--- src/rtl/range_pkg.sv ---
// range_pkg: shared sample width, sample type and transmitter state encoding
package range_pkg;
  localparam int RANGE_DATA_W = 10;
  typedef logic [RANGE_DATA_W-1:0] range_sample_t;
  typedef enum logic [1:0] {IDLE, SEND, DONE} tx_state_t;
endpackage

--- src/rtl/range_stream_tx_if.sv ---
// range_stream_tx_if: host write port plus range-finder burst outputs
interface range_stream_tx_if import range_pkg::*; #(
  parameter int DEPTH  = 8,
  parameter int DATA_W = RANGE_DATA_W
);
  localparam int CW = $clog2(DEPTH + 1);
  logic [DATA_W-1:0] wr_data;
  logic              wr_en;
  logic              wr_ready;
  logic              start;
  logic              start_err;
  logic              busy;
  logic              done;
  logic [CW-1:0]     count;
  logic [DATA_W-1:0] data_out;
  logic              go;
  logic              finish;
  modport master (
    output wr_data, wr_en, start,
    input  wr_ready, start_err, busy, done, count, data_out, go, finish
  );
  modport slave (
    input  wr_data, wr_en, start,
    output wr_ready, start_err, busy, done, count, data_out, go, finish
  );
endinterface

--- src/rtl/range_sample_buf.sv ---
// range_sample_buf: sample register file, one write port, one combinational read port, sync clear
module range_sample_buf #(
  parameter int DEPTH  = 8,
  parameter int DATA_W = 10,
  parameter int IW     = 4
) (
  input  logic              clock,
  input  logic              clr,
  input  logic              we,
  input  logic [IW-1:0]     wr_idx,
  input  logic [DATA_W-1:0] wr_data,
  input  logic [IW-1:0]     rd_idx,
  output logic [DATA_W-1:0] rd_data
);
  localparam int AW = $clog2(DEPTH);
  logic [DATA_W-1:0] mem [DEPTH];
  always_ff @(posedge clock) begin
    if (clr) mem <= '{default: '0};
    else if (we) mem[wr_idx[AW-1:0]] <= wr_data;
  end
  // the pointer runs one past the last sample on the final SEND cycle
  assign rd_data = rd_idx < IW'(DEPTH) ? mem[rd_idx[AW-1:0]] : '0;
endmodule

--- src/rtl/range_stream_tx.sv ---
// range_stream_tx: buffers host samples and replays them as one go/finish-framed burst
module range_stream_tx import range_pkg::*; #(
  parameter int DEPTH  = 8,
  parameter int DATA_W = RANGE_DATA_W
) (
  input logic clock,
  input logic reset,
  range_stream_tx_if.slave bus
);
  localparam int CW = $clog2(DEPTH + 1);
  tx_state_t         state, nxt_state;
  logic [CW-1:0]     count, rd_ptr, cnt_nxt, nxt_ptr;
  logic [DATA_W-1:0] rd_data;
  logic              wr_acc, ok_start, last;
  assign bus.wr_ready = state == IDLE && count < CW'(DEPTH);
  assign bus.busy     = state != IDLE;
  assign bus.done     = state == DONE;
  assign bus.count    = count;
  always_comb begin
    wr_acc    = bus.wr_en && bus.wr_ready;
    cnt_nxt   = count + CW'(wr_acc);
    ok_start  = state == IDLE && bus.start && cnt_nxt >= CW'(2);
    last      = rd_ptr == count - CW'(1);
    nxt_state = state == IDLE ? (ok_start ? SEND : IDLE) :
                state == SEND ? (last ? DONE : SEND) : IDLE;
    nxt_ptr   = state == SEND ? rd_ptr + CW'(1) : '0;
  end
  // read at the next pointer so the presented sample lands in a register
  range_sample_buf #(.DEPTH(DEPTH), .DATA_W(DATA_W), .IW(CW)) u_buf (
    .clock   (clock),
    .clr     (reset || state == DONE),
    .we      (wr_acc),
    .wr_idx  (count),
    .wr_data (bus.wr_data),
    .rd_idx  (nxt_ptr),
    .rd_data (rd_data)
  );
  always_ff @(posedge clock) begin
    if (reset) begin
      state         <= IDLE;
      count         <= '0;
      rd_ptr        <= '0;
      bus.data_out  <= '0;
      bus.go        <= 1'b0;
      bus.finish    <= 1'b0;
      bus.start_err <= 1'b0;
    end else begin
      state         <= nxt_state;
      count         <= state == DONE ? '0 : cnt_nxt;
      rd_ptr        <= nxt_ptr;
      bus.data_out  <= nxt_state == SEND ? rd_data : '0;
      bus.go        <= nxt_state == SEND && nxt_ptr == '0;
      bus.finish    <= nxt_state == SEND && nxt_ptr == cnt_nxt - CW'(1);
      bus.start_err <= state == IDLE && bus.start && !ok_start;
    end
  end
endmodule

--- src/flat_wrapper.sv ---
// flat-port wrapper written by rule: the top's interface ports become plain ports
module range_stream_tx_flat import range_pkg::*;
#(
  parameter int DEPTH  = 8,
  parameter int DATA_W = RANGE_DATA_W
)
  (clock, reset, bus_wr_data, bus_wr_en, bus_start, bus_wr_ready, bus_start_err, bus_busy, bus_done, bus_count, bus_data_out, bus_go, bus_finish);
  range_stream_tx_if #(.DEPTH(DEPTH), .DATA_W(DATA_W)) bus_i ();
  input logic clock;
  input logic reset;
  input wire logic [$bits(bus_i.wr_data)-1:0] bus_wr_data;
  input wire logic [$bits(bus_i.wr_en)-1:0] bus_wr_en;
  input wire logic [$bits(bus_i.start)-1:0] bus_start;
  output wire logic [$bits(bus_i.wr_ready)-1:0] bus_wr_ready;
  output wire logic [$bits(bus_i.start_err)-1:0] bus_start_err;
  output wire logic [$bits(bus_i.busy)-1:0] bus_busy;
  output wire logic [$bits(bus_i.done)-1:0] bus_done;
  output wire logic [$bits(bus_i.count)-1:0] bus_count;
  output wire logic [$bits(bus_i.data_out)-1:0] bus_data_out;
  output wire logic [$bits(bus_i.go)-1:0] bus_go;
  output wire logic [$bits(bus_i.finish)-1:0] bus_finish;
  assign bus_i.wr_data = bus_wr_data;
  assign bus_i.wr_en = bus_wr_en;
  assign bus_i.start = bus_start;
  assign bus_wr_ready = bus_i.wr_ready;
  assign bus_start_err = bus_i.start_err;
  assign bus_busy = bus_i.busy;
  assign bus_done = bus_i.done;
  assign bus_count = bus_i.count;
  assign bus_data_out = bus_i.data_out;
  assign bus_go = bus_i.go;
  assign bus_finish = bus_i.finish;
  range_stream_tx #(.DEPTH(DEPTH), .DATA_W(DATA_W)) u_core (.clock(clock), .reset(reset), .bus(bus_i));
endmodule
--- config.mk ---
export PLATFORM = asap7
export DESIGN_NAME = range_stream_tx_flat
export DESIGN_NICKNAME = d
export VERILOG_FILES = /design/src/rtl/range_pkg.sv /design/src/rtl/range_stream_tx_if.sv /design/src/rtl/range_sample_buf.sv /design/src/rtl/range_stream_tx.sv /design/src/flat_wrapper.sv
export SDC_FILE = /design/constraint.sdc
export NUM_CORES = 1
export LEC_CHECK = 0
export BUFFER_PORTS_ARGS = -buffer_cell BUFx2_ASAP7_75t_R
export CORE_ASPECT_RATIO = 1.75
export CORE_UTILIZATION = 40
export CORNER = BC
export DETAILED_ROUTE_END_ITERATION = 7
export GPL_TIMING_DRIVEN = 1
export SLEW_MARGIN = 15
export SYNTH_ARGS = -nofsm -noshare
export SYNTH_HDL_FRONTEND = slang
export SYNTH_SLANG_ARGS = --single-unit
--- constraint.sdc ---
# times in ps, capacitances in fF
create_clock -name clock -period 560 [get_ports clock]
set_input_delay 112 -clock clock [delete_from_list [all_inputs] [get_ports clock]]
set_output_delay 112 -clock clock [all_outputs]
set_load 1 [all_outputs]
# Word level (Yosys, flattened, before mapping)
# Index checks and enable logic that the tools add are counted.
dict set report totals {
  inputBits 14
  ff_bits 103
  elab_cells 60
  output_inout_bits 20
}
dict set report op_classes {
  magnitude_cmp 6
  n_addsub 4
  n_bitwise 4
  n_reduce_logical 15
  n_eq_ne 5
  mux 11
}
# cell n
set ops {}
lappend ops {{$bwmux 80} 1}
lappend ops {{$bmux 10 s3} 1}
lappend ops {{$demux 10 s3} 1}
lappend ops {{$mux 10} 3}
lappend ops {{$eq 4x4->1} 2}
lappend ops {{$ge 4x4->1 const B} 2}
lappend ops {{$logic_and 1x1->1} 8}
lappend ops {{$lt 4x4->1 const B} 2}
lappend ops {{$not 3->4} 2}
lappend ops {{$sub 4x1->4 const B} 2}
lappend ops {{$mux 2} 3}
lappend ops {{$add 4x1->4} 1}
lappend ops {{$add 4x1->4 const B} 1}
lappend ops {{$eq 2x1->1 const B} 2}
lappend ops {{$ge 4x2->1 const B} 1}
lappend ops {{$logic_not 4->1} 1}
lappend ops {{$lt 4x1->1 const B} 1}
lappend ops {{$mux 4} 1}
lappend ops {{$reduce_or 3->1} 1}
lappend ops {{$eq 2x2->1 const B} 1}
lappend ops {{$logic_not 2->1} 1}
lappend ops {{$not 1->1} 2}
lappend ops {{$reduce_bool 2->1} 1}
lappend ops {{$reduce_or 2->1} 1}
lappend ops {{other kinds (3)} 3}

# Depth between registers and ports, before layout
# Gate-level depths: netlist of the first run.
dict set report depth {
  depth_word 11
  ltp_mapped 7
  mapped_depth_nobuf 6
}

# By module
# From an unflattened synthesis of the first run, not the netlist that was laid out.
dict set report unflattened {
  cells_unflattened 532
  hier_area_um2 74.795
}
# mod seq_area_each_um2 instances cells_each area_per_inst_um2
set by_module_without_submodules {}
lappend by_module_without_submodules {range_sample_buf 23.328 1 404 56.891}
lappend by_module_without_submodules {range_stream_tx 6.707 1 128 17.904}

# Worst setup path before layout of the first run
# OpenSTA, ideal clock, no wires.
dict set report synth_timing {
  path_type {input to register}
  from {input bus_wr_en}
  to {register u_core.u_buf.mem[2] (netlist bit)}
  n_path_buf 1
  arrival_time_ps 242.3
  path_stages 6
  setup_ps 15.2
  setup_slack_ps 302.6
  required_ps 544.8
  path_cell_list {AND4x2 NAND2x2 OR3x2 BUFx6f NAND2x1 OA211x2}
}
dict set report synth_between {
  elab_chain_cells 1
}
# element line
set synth_lines {}
lappend synth_lines {{from (decl)} flat_wrapper.sv:12} ;# input wire logic [$bits(bus_i.wr_en)-1:0] bus_wr_en;
lappend synth_lines {{$logic_and 1x1->1} range_stream_tx.sv:20} ;# wr_acc = bus.wr_en && bus.wr_ready;
lappend synth_lines {{to (signal, indexed assignment)} range_sample_buf.sv:19} ;# else if (we) mem[wr_idx[AW-1:0]] <= wr_data;
lappend synth_lines {{to (decl)} range_sample_buf.sv:16} ;# logic [DATA_W-1:0] mem [DEPTH];
# Every way passes these cells.
# A chain may end at the register's enable or synchronous reset.

# Worst setup path in the final report of the first run
dict set report layout_timing {
  from {register u_core.state[1]}
  to {register u_core.u_buf.mem[27] (netlist bit)}
}
dict set report layout_between {
  elab_chain_cells 3
  word_cells_on_any_way 5
  cone_classes {1 x eq/ne; 4 x reduce/logical}
}
# element line
set layout_lines {}
lappend layout_lines {{from (decl)} range_stream_tx.sv:11} ;# tx_state_t state, nxt_state;
lappend layout_lines {{from (signal assigned)} range_stream_tx.sv:48} ;# state <= nxt_state;
lappend layout_lines {{$logic_not 2->1} range_stream_tx.sv:15} ;# assign bus.wr_ready = state == IDLE && count < CW'(DEPTH);
lappend layout_lines {{$logic_and 1x1->1} range_stream_tx.sv:15}
lappend layout_lines {{$logic_and 1x1->1} range_stream_tx.sv:20}
# Several ways; a longest one is shown, not always the timed one.

==> results_dict.tcl, run 1 <==
set metrics [dict create \
    status "completed" \
    hp-class "reg2reg" \
    p_int_mw 0.408 \
    cts-root-buf "BUFx4" \
    ys_ff_latch 103 \
    fin_setup_tns_ps 0 \
    viasPerCell 7.20 \
    mostFrequentLayoutCells "103 x DFFHQNx1, 97 x NAND2x1, 91 x OA211x2, 46 x AND2x2, 33 x BUFx2" \
    start_util_pct 40.7 \
    drive_gt1_share_pct 42.3 \
    dp_slack_ps 250 \
    grt_max_degree 45 \
    finalCriticalPeriod_ps 300 \
    fin_util_pct 43.0 \
    die_x_um 12.1 \
    port_buffers 33 \
    rows 65 \
    wl_m3_um 795 \
    hp-start "u_core.bus.count[3]$_SDFF_PP0_" \
    synth_seq_area_share_pct 41.7 \
    routed_wl_um 1500 \
    power.switching_mw 0.147 \
    die_area_um2 240 \
    cts_buffers 9 \
    fmax_mhz 3340 \
    drt-initial-drc-count 148 \
    cts.path.max_buffers 2 \
    dpl.hpwl_um 934 \
    place_congestion 0.527 \
    finalHoldViolCount 0 \
    yosysUniqueCellTypes 31 \
    syn_to_final_growth_pct 5.85 \
    pin_count 34 \
    die_y_um 19.8 \
    r2r_start "u_core.state[1]$_SDFF_PP0_" \
    p_leak_nw 47.0 \
    cp.arrival_ps 348 \
    clk_latency_ps 51 \
    synth_cells 519 \
    fin_ws_ps 260 \
    drv_cap 0 \
    rsz0062_at_grt "false" \
    p_seq_share_pct 54.4 \
    clock-sinks 103 \
    post-cts-setup-buffers 0 \
    slowest_stage "DFFHQNx1" \
    crit_path_start_kind "register" \
    nets 532 \
    cts_resized 0 \
    mostFrequentLayoutCell "DFFHQNx1" \
    num_vias 4703 \
    track_usage_pct 7.77 \
    p_sw_share_pct 26.4 \
    whs_path_depth 1 \
    end_kind "register" \
    crit_type "reg2reg" \
    finalCritPeriodShare_pct 53.5 \
    tightest_slew_ps 189 \
    synth_warnings 1 \
    cts_hold_buffers 0 \
    reg2reg_depth 5 \
    wl_m4_um 106 \
    ff2ff_setup_slack_ps 260 \
    synth_area_um2 72.1 \
    diodes 0 \
    grt_pass1_wl_um 2330 \
    drc 0 \
    p_per_area_mw_per_mm2 7270 \
    pwr-share-clk_pct 30.9 \
    cp_top_family "simple AND/OR/NAND/NOR gates" \
    worst-path-buf-inv 2 \
    cts_tree "done" \
    firstDrtPassIters 3 \
    crit_fanout 44 \
    htreeDepth 3 \
    cp_data_required_time_ps 608 \
    peakVddDrop_mv 2.00 \
    crit_chain "INVx1 -> AND2x2 -> NOR2x1 -> BUFx3 -> OA211x2" \
    wl_per_cell_um 2.29 \
    grt-ovfl-total 0 \
    setup_viol 0 \
    drv_slew 0 \
    final_area_um2 76.3 \
    grt_pass1_vias 4367 \
    slowest_delay_ps 66 \
    placed_area_um2 74.4 \
    core_area_um2 177 \
    synth_nets 533 \
    p_comb_share_pct 14.7 \
    rr_endpoint "u_core.u_buf.mem[27]$_SDFFE_PP0P_" \
    min_to "u_core.bus.count[3]$_SDFF_PP0_" \
    avgSynthCellArea_um2 0.139 \
    clk_pin_slew_ps 24 \
    fin_skew_ps 4.17 \
    wl_m2_um 559 \
    slew_headroom_pct 40.8 \
    drtAntennaViolNets 0 \
]
[flip-flops by register name, indices dropped and copies added, names as in the netlist]
register / count
u_core.bus.count: 4
u_core.bus.data_out: 10
u_core.bus.finish: 1
u_core.bus.go: 1
u_core.bus.start_err: 1
u_core.rd_ptr: 4
u_core.state: 2
u_core.u_buf.mem: 80
[layout make-up]
class	count	area [um^2]
Fill cell	852	101
Multi-Input combinational cell	334	36.4
Sequential cell	103	30.0
Tap cell	130	3.79
Timing Repair Buffer	35	2.58
Clock buffer	12	1.59
Inverter	35	1.57
Clock inverter	4	0.292
[cells by family (layout without fill, tap and decap cells)]
logic type | Yosys count | in the layout | share of synthesized area (%)
AND/OR/NAND/NOR | 181 | 181 | 22.4
flip-flops | 103 | 103 | 41.7
AO/OA/AOI/OAI | 142 | 142 | 25.6
XOR/XNOR | 11 | 11 | 2.51
buffers and inverters | 82 | 86 | 7.79
[stage by stage]
stage | power [mW] | hold WS (ps) | cells
floorplan | 0.382 | 46.4 | 519
global route | 0.568 | 55.9 | 653
CTS | 0.556 | 53.8 | 653
detailed placement | 0.395 | 53.2 | 637
global placement | 0.394 | 53.1 | 637
finish | 0.555 | 53.6 | 653
[metal layers]
layer / GRT usage, % / vias up / part of all wire [%]
M1: - / 1804 / -
M2: 16.8 / 2627 / 37
M3: 16.8 / 249 / 53
M4: 1.53 / 23 / 7.1
M5: 2.48 / 0 / 2.4
M6: 0 / 0 / 0
M7: 0 / - / 0
[cell usage after synthesis, drive strengths merged]
library cell,number,share of area [%]
AOI221,10,2.8
AND4,4,0.61
AND2,46,5.6
OA211,91,15
BUF,47,5.6
AND3,11,1.3
OR4,4,0.57
NOR2,4,0.49
AO31,2,0.65
OR2,3,0.36
XNOR2,7,1.6
OAI21,13,2.1
XOR2,4,0.89
NAND2,98,12
AOI21,2,0.32
INV,35,2.2
DFFHQN,103,42
AOI211,10,2.4
OA33,10,2.0
OA21,3,0.42
NOR3,1,0.22
AO21,1,0.12
OR3,10,1.2
[worst max-delay path by stage]
stage | start | cells past startpoint | to
after global routing | u_core.state[1]$_SDFF_PP0_ | 5 | u_core.u_buf.mem[19]$_SDFFE_PP0P_
after CTS | u_core.rd_ptr[1]$_SDFF_PP0_ | 6 | u_core.bus.data_out[6]$_SDFF_PP0_
after global placement | reset | 4 | u_core.u_buf.mem[50]$_SDFFE_PP0P_
after detailed placement | bus_wr_en | 6 | u_core.u_buf.mem[23]$_SDFFE_PP0P_
final | u_core.state[1]$_SDFF_PP0_ | 5 | u_core.u_buf.mem[27]$_SDFFE_PP0P_
after floorplan | bus_wr_en | 6 | u_core.u_buf.mem[2]$_SDFFE_PP0P_
[worst register-to-register path: stages, from the launching register on]
cell	delay, ps
DFFHQNx1	66
INVx1	27
AND2x2	22
NOR2x1	59
BUFx3	57
OA211x2	68
[power groups by stage]
stage          clock network, mW  logic [mW]  registers (mW)
2_1_floorplan                  0      0.0726           0.310
5_1_grt                    0.180      0.0852           0.303
3_5_place_dp                   0      0.0813           0.313
3_3_place_gp                   0      0.0809           0.313
4_1_cts                    0.173      0.0817           0.302
6_report                   0.171      0.0814           0.302
Note: power is estimated with default switching activity, not from simulation.
==> run 2, diff against run 1 <==
==> constraint.sdc (replaced) <==
# times in ps, capacitances in fF
create_clock -name clock -period 290 [get_ports clock]
set_input_delay 58 -clock clock [delete_from_list [all_inputs] [get_ports clock]]
set_output_delay 58 -clock clock [all_outputs]
set_load 1 [all_outputs]
==> run 2 against run 1 <==
Wire length is 0.20% lower. Non-clock buffer count is 12 higher. Utilization is 0.86 points higher. Combinational power is 94% higher. Hold slack worse by 23 ps. Clock skew is 0.62 ps lower. Final area is 2.0% higher. Largest power group unchanged.
==> results_dict.tcl, run 2 (synthesis gave the netlist of run 1 again) <==
set metrics [dict create \
    drc 0 \
    drv_cap 0 \
    die_x_um 12.1 \
    die_area_um2 240 \
    mostFrequentLayoutCell "DFFHQNx1" \
    largest_register_ffs 80 \
    crit_path_start_kind "register" \
    cts.path.max_buffers 2 \
    htreeDepth 3 \
    cts_resized 0 \
    cts_hold_buffers 0 \
    routed_wl_um 1490 \
    wl_per_cell_um 2.25 \
    track_usage_pct 7.72 \
    r2r_start "u_core.state[1]$_SDFF_PP0_" \
    reg_top3 "u_core.u_buf.mem: 80 flops, u_core.bus.data_out: 10 flops" \
    dpl.hpwl_um 978 \
    cp_data_required_time_ps 327 \
    post-cts-setup-buffers 0 \
    rows 65 \
    port_buffers 33 \
    top_register "u_core.u_buf.mem" \
    min_to "u_core.bus.start_err$_SDFF_PP0_" \
    cp.arrival_ps 276 \
    grt_pass1_wl_um 2320 \
    clk_latency_ps 51 \
    fin_skew_ps 3.56 \
    rr_endpoint "u_core.bus.data_out[0]$_SDFF_PP0_" \
    fin_util_pct 43.9 \
    hp-start "bus_start" \
    drtAntennaViolNets 0 \
    fin_setup_tns_ps 0 \
    clk_pin_slew_ps 22 \
    final_area_um2 77.8 \
    drt-initial-drc-count 258 \
    reg2reg_depth 6 \
    mostFrequentLayoutCells "103 x DFFHQNx1, 97 x NAND2x1, 91 x OA211x2, 46 x AND2x2, 33 x BUFx2" \
    placed_area_um2 75.6 \
    p_leak_nw 49.2 \
    finalCritPeriodShare_pct 82.7 \
    diodes 0 \
    cts_buffers 9 \
    syn_to_final_growth_pct 7.95 \
    drive_gt1_share_pct 43.6 \
    slew_headroom_pct 54.1 \
    finalHoldViolCount 0 \
    grt-ovfl-total 0 \
    ff2ff_setup_slack_ps 50 \
    end_kind "register" \
    core_area_um2 177 \
    tightest_slew_ps 147 \
    firstDrtPassIters 4 \
    status "completed" \
    rsz0062_at_grt "false" \
    die_y_um 19.8 \
    finalPower_mw 1.12 \
    crit_fanout 20 \
    start_util_pct 40.7 \
    nets 544 \
    cts-root-buf "BUFx4" \
    place_congestion 0.530 \
    grt_pass1_vias 4300 \
    finalCriticalPeriod_ps 240 \
    clock-sinks 103 \
    pin_count 34 \
    fmax_mhz 4170 \
    cts_tree "done" \
    whs_path_depth 4 \
    drv_slew 0 \
    hp-class "in2reg" \
    crit_type "reg2reg" \
    grt_max_degree 85 \
    num_vias 4734 \
    p_per_area_mw_per_mm2 14400 \
    setup_viol 0 \
    peakVddDrop_mv 4.74 \
    viasPerCell 7.12 \
]
## run 2: power by group
part	switching, mW	internal [mW]	leakage [nW]
sequential	0.0183	0.565	16.9
combinational	0.0786	0.0793	30.4
clock	0.188	0.188	1.90
total	0.285	0.832	49.2
## run 2: metal layers
metal	vias to the layer above	track usage [%]	routed length, um	part of all wire (%)
M6	0	0	0	0
M7	-	0	0	0
M3	199	16.9	800	54
M4	25	1.39	83	5.6
M5	0	2.47	33	2.2
M1	1828	-	-	-
M2	2682	16.5	576	39
## run 2: through the flow
| stage | instances | hold WS [ps] | setup slack, ps |
|---|---|---|---|
| finish | 665 | 30.3 | 50.3 |
| global route | 665 | 28.2 | 43.6 |
| CTS | 665 | 28.3 | 54.8 |
| detailed placement | 649 | 53.3 | 51.0 |
| global placement | 649 | 53.0 | 53.5 |
| floorplan | 519 | 46.4 | 86.6 |
## run 2: cell type report
| type | instances | area [um^2] |
|---|---|---|
| inverters | 35 | 1.57 |
| repair buffers | 47 | 3.75 |
| clock buffers | 14 | 2.06 |
| flip-flops and latches | 103 | 30.0 |
| fillers | 856 | 99.4 |
| clock inverters | 2 | 0.175 |
| well taps | 130 | 3.79 |
| multi-input cells | 334 | 36.4 |
## run 2: critical path, stage by stage (launching register included)
cell	delay [ps]
DFFHQNx1	66
INVx1	21
OR3x1	46
BUFx6f	28
AND2x2	19
OA33x2	28
AOI211x1	10
## run 2: worst max path at each step
stage | startpoint | endpoint | slack, ps | cells after the start
after floorplan | bus_wr_en | u_core.u_buf.mem[2]$_SDFFE_PP0P_ | 87 | 6
after global placement | u_core.rd_ptr[1]$_SDFF_PP0_ | u_core.bus.finish$_SDFF_PP0_ | 53 | 7
after detailed placement | u_core.rd_ptr[1]$_SDFF_PP0_ | u_core.bus.finish$_SDFF_PP0_ | 51 | 7
after CTS | u_core.rd_ptr[1]$_SDFF_PP0_ | u_core.bus.finish$_SDFF_PP0_ | 55 | 7
after global routing | u_core.state[1]$_SDFF_PP0_ | u_core.u_buf.mem[6]$_SDFFE_PP0P_ | 44 | 5
final | u_core.state[1]$_SDFF_PP0_ | u_core.bus.data_out[0]$_SDFF_PP0_ | 50 | 6
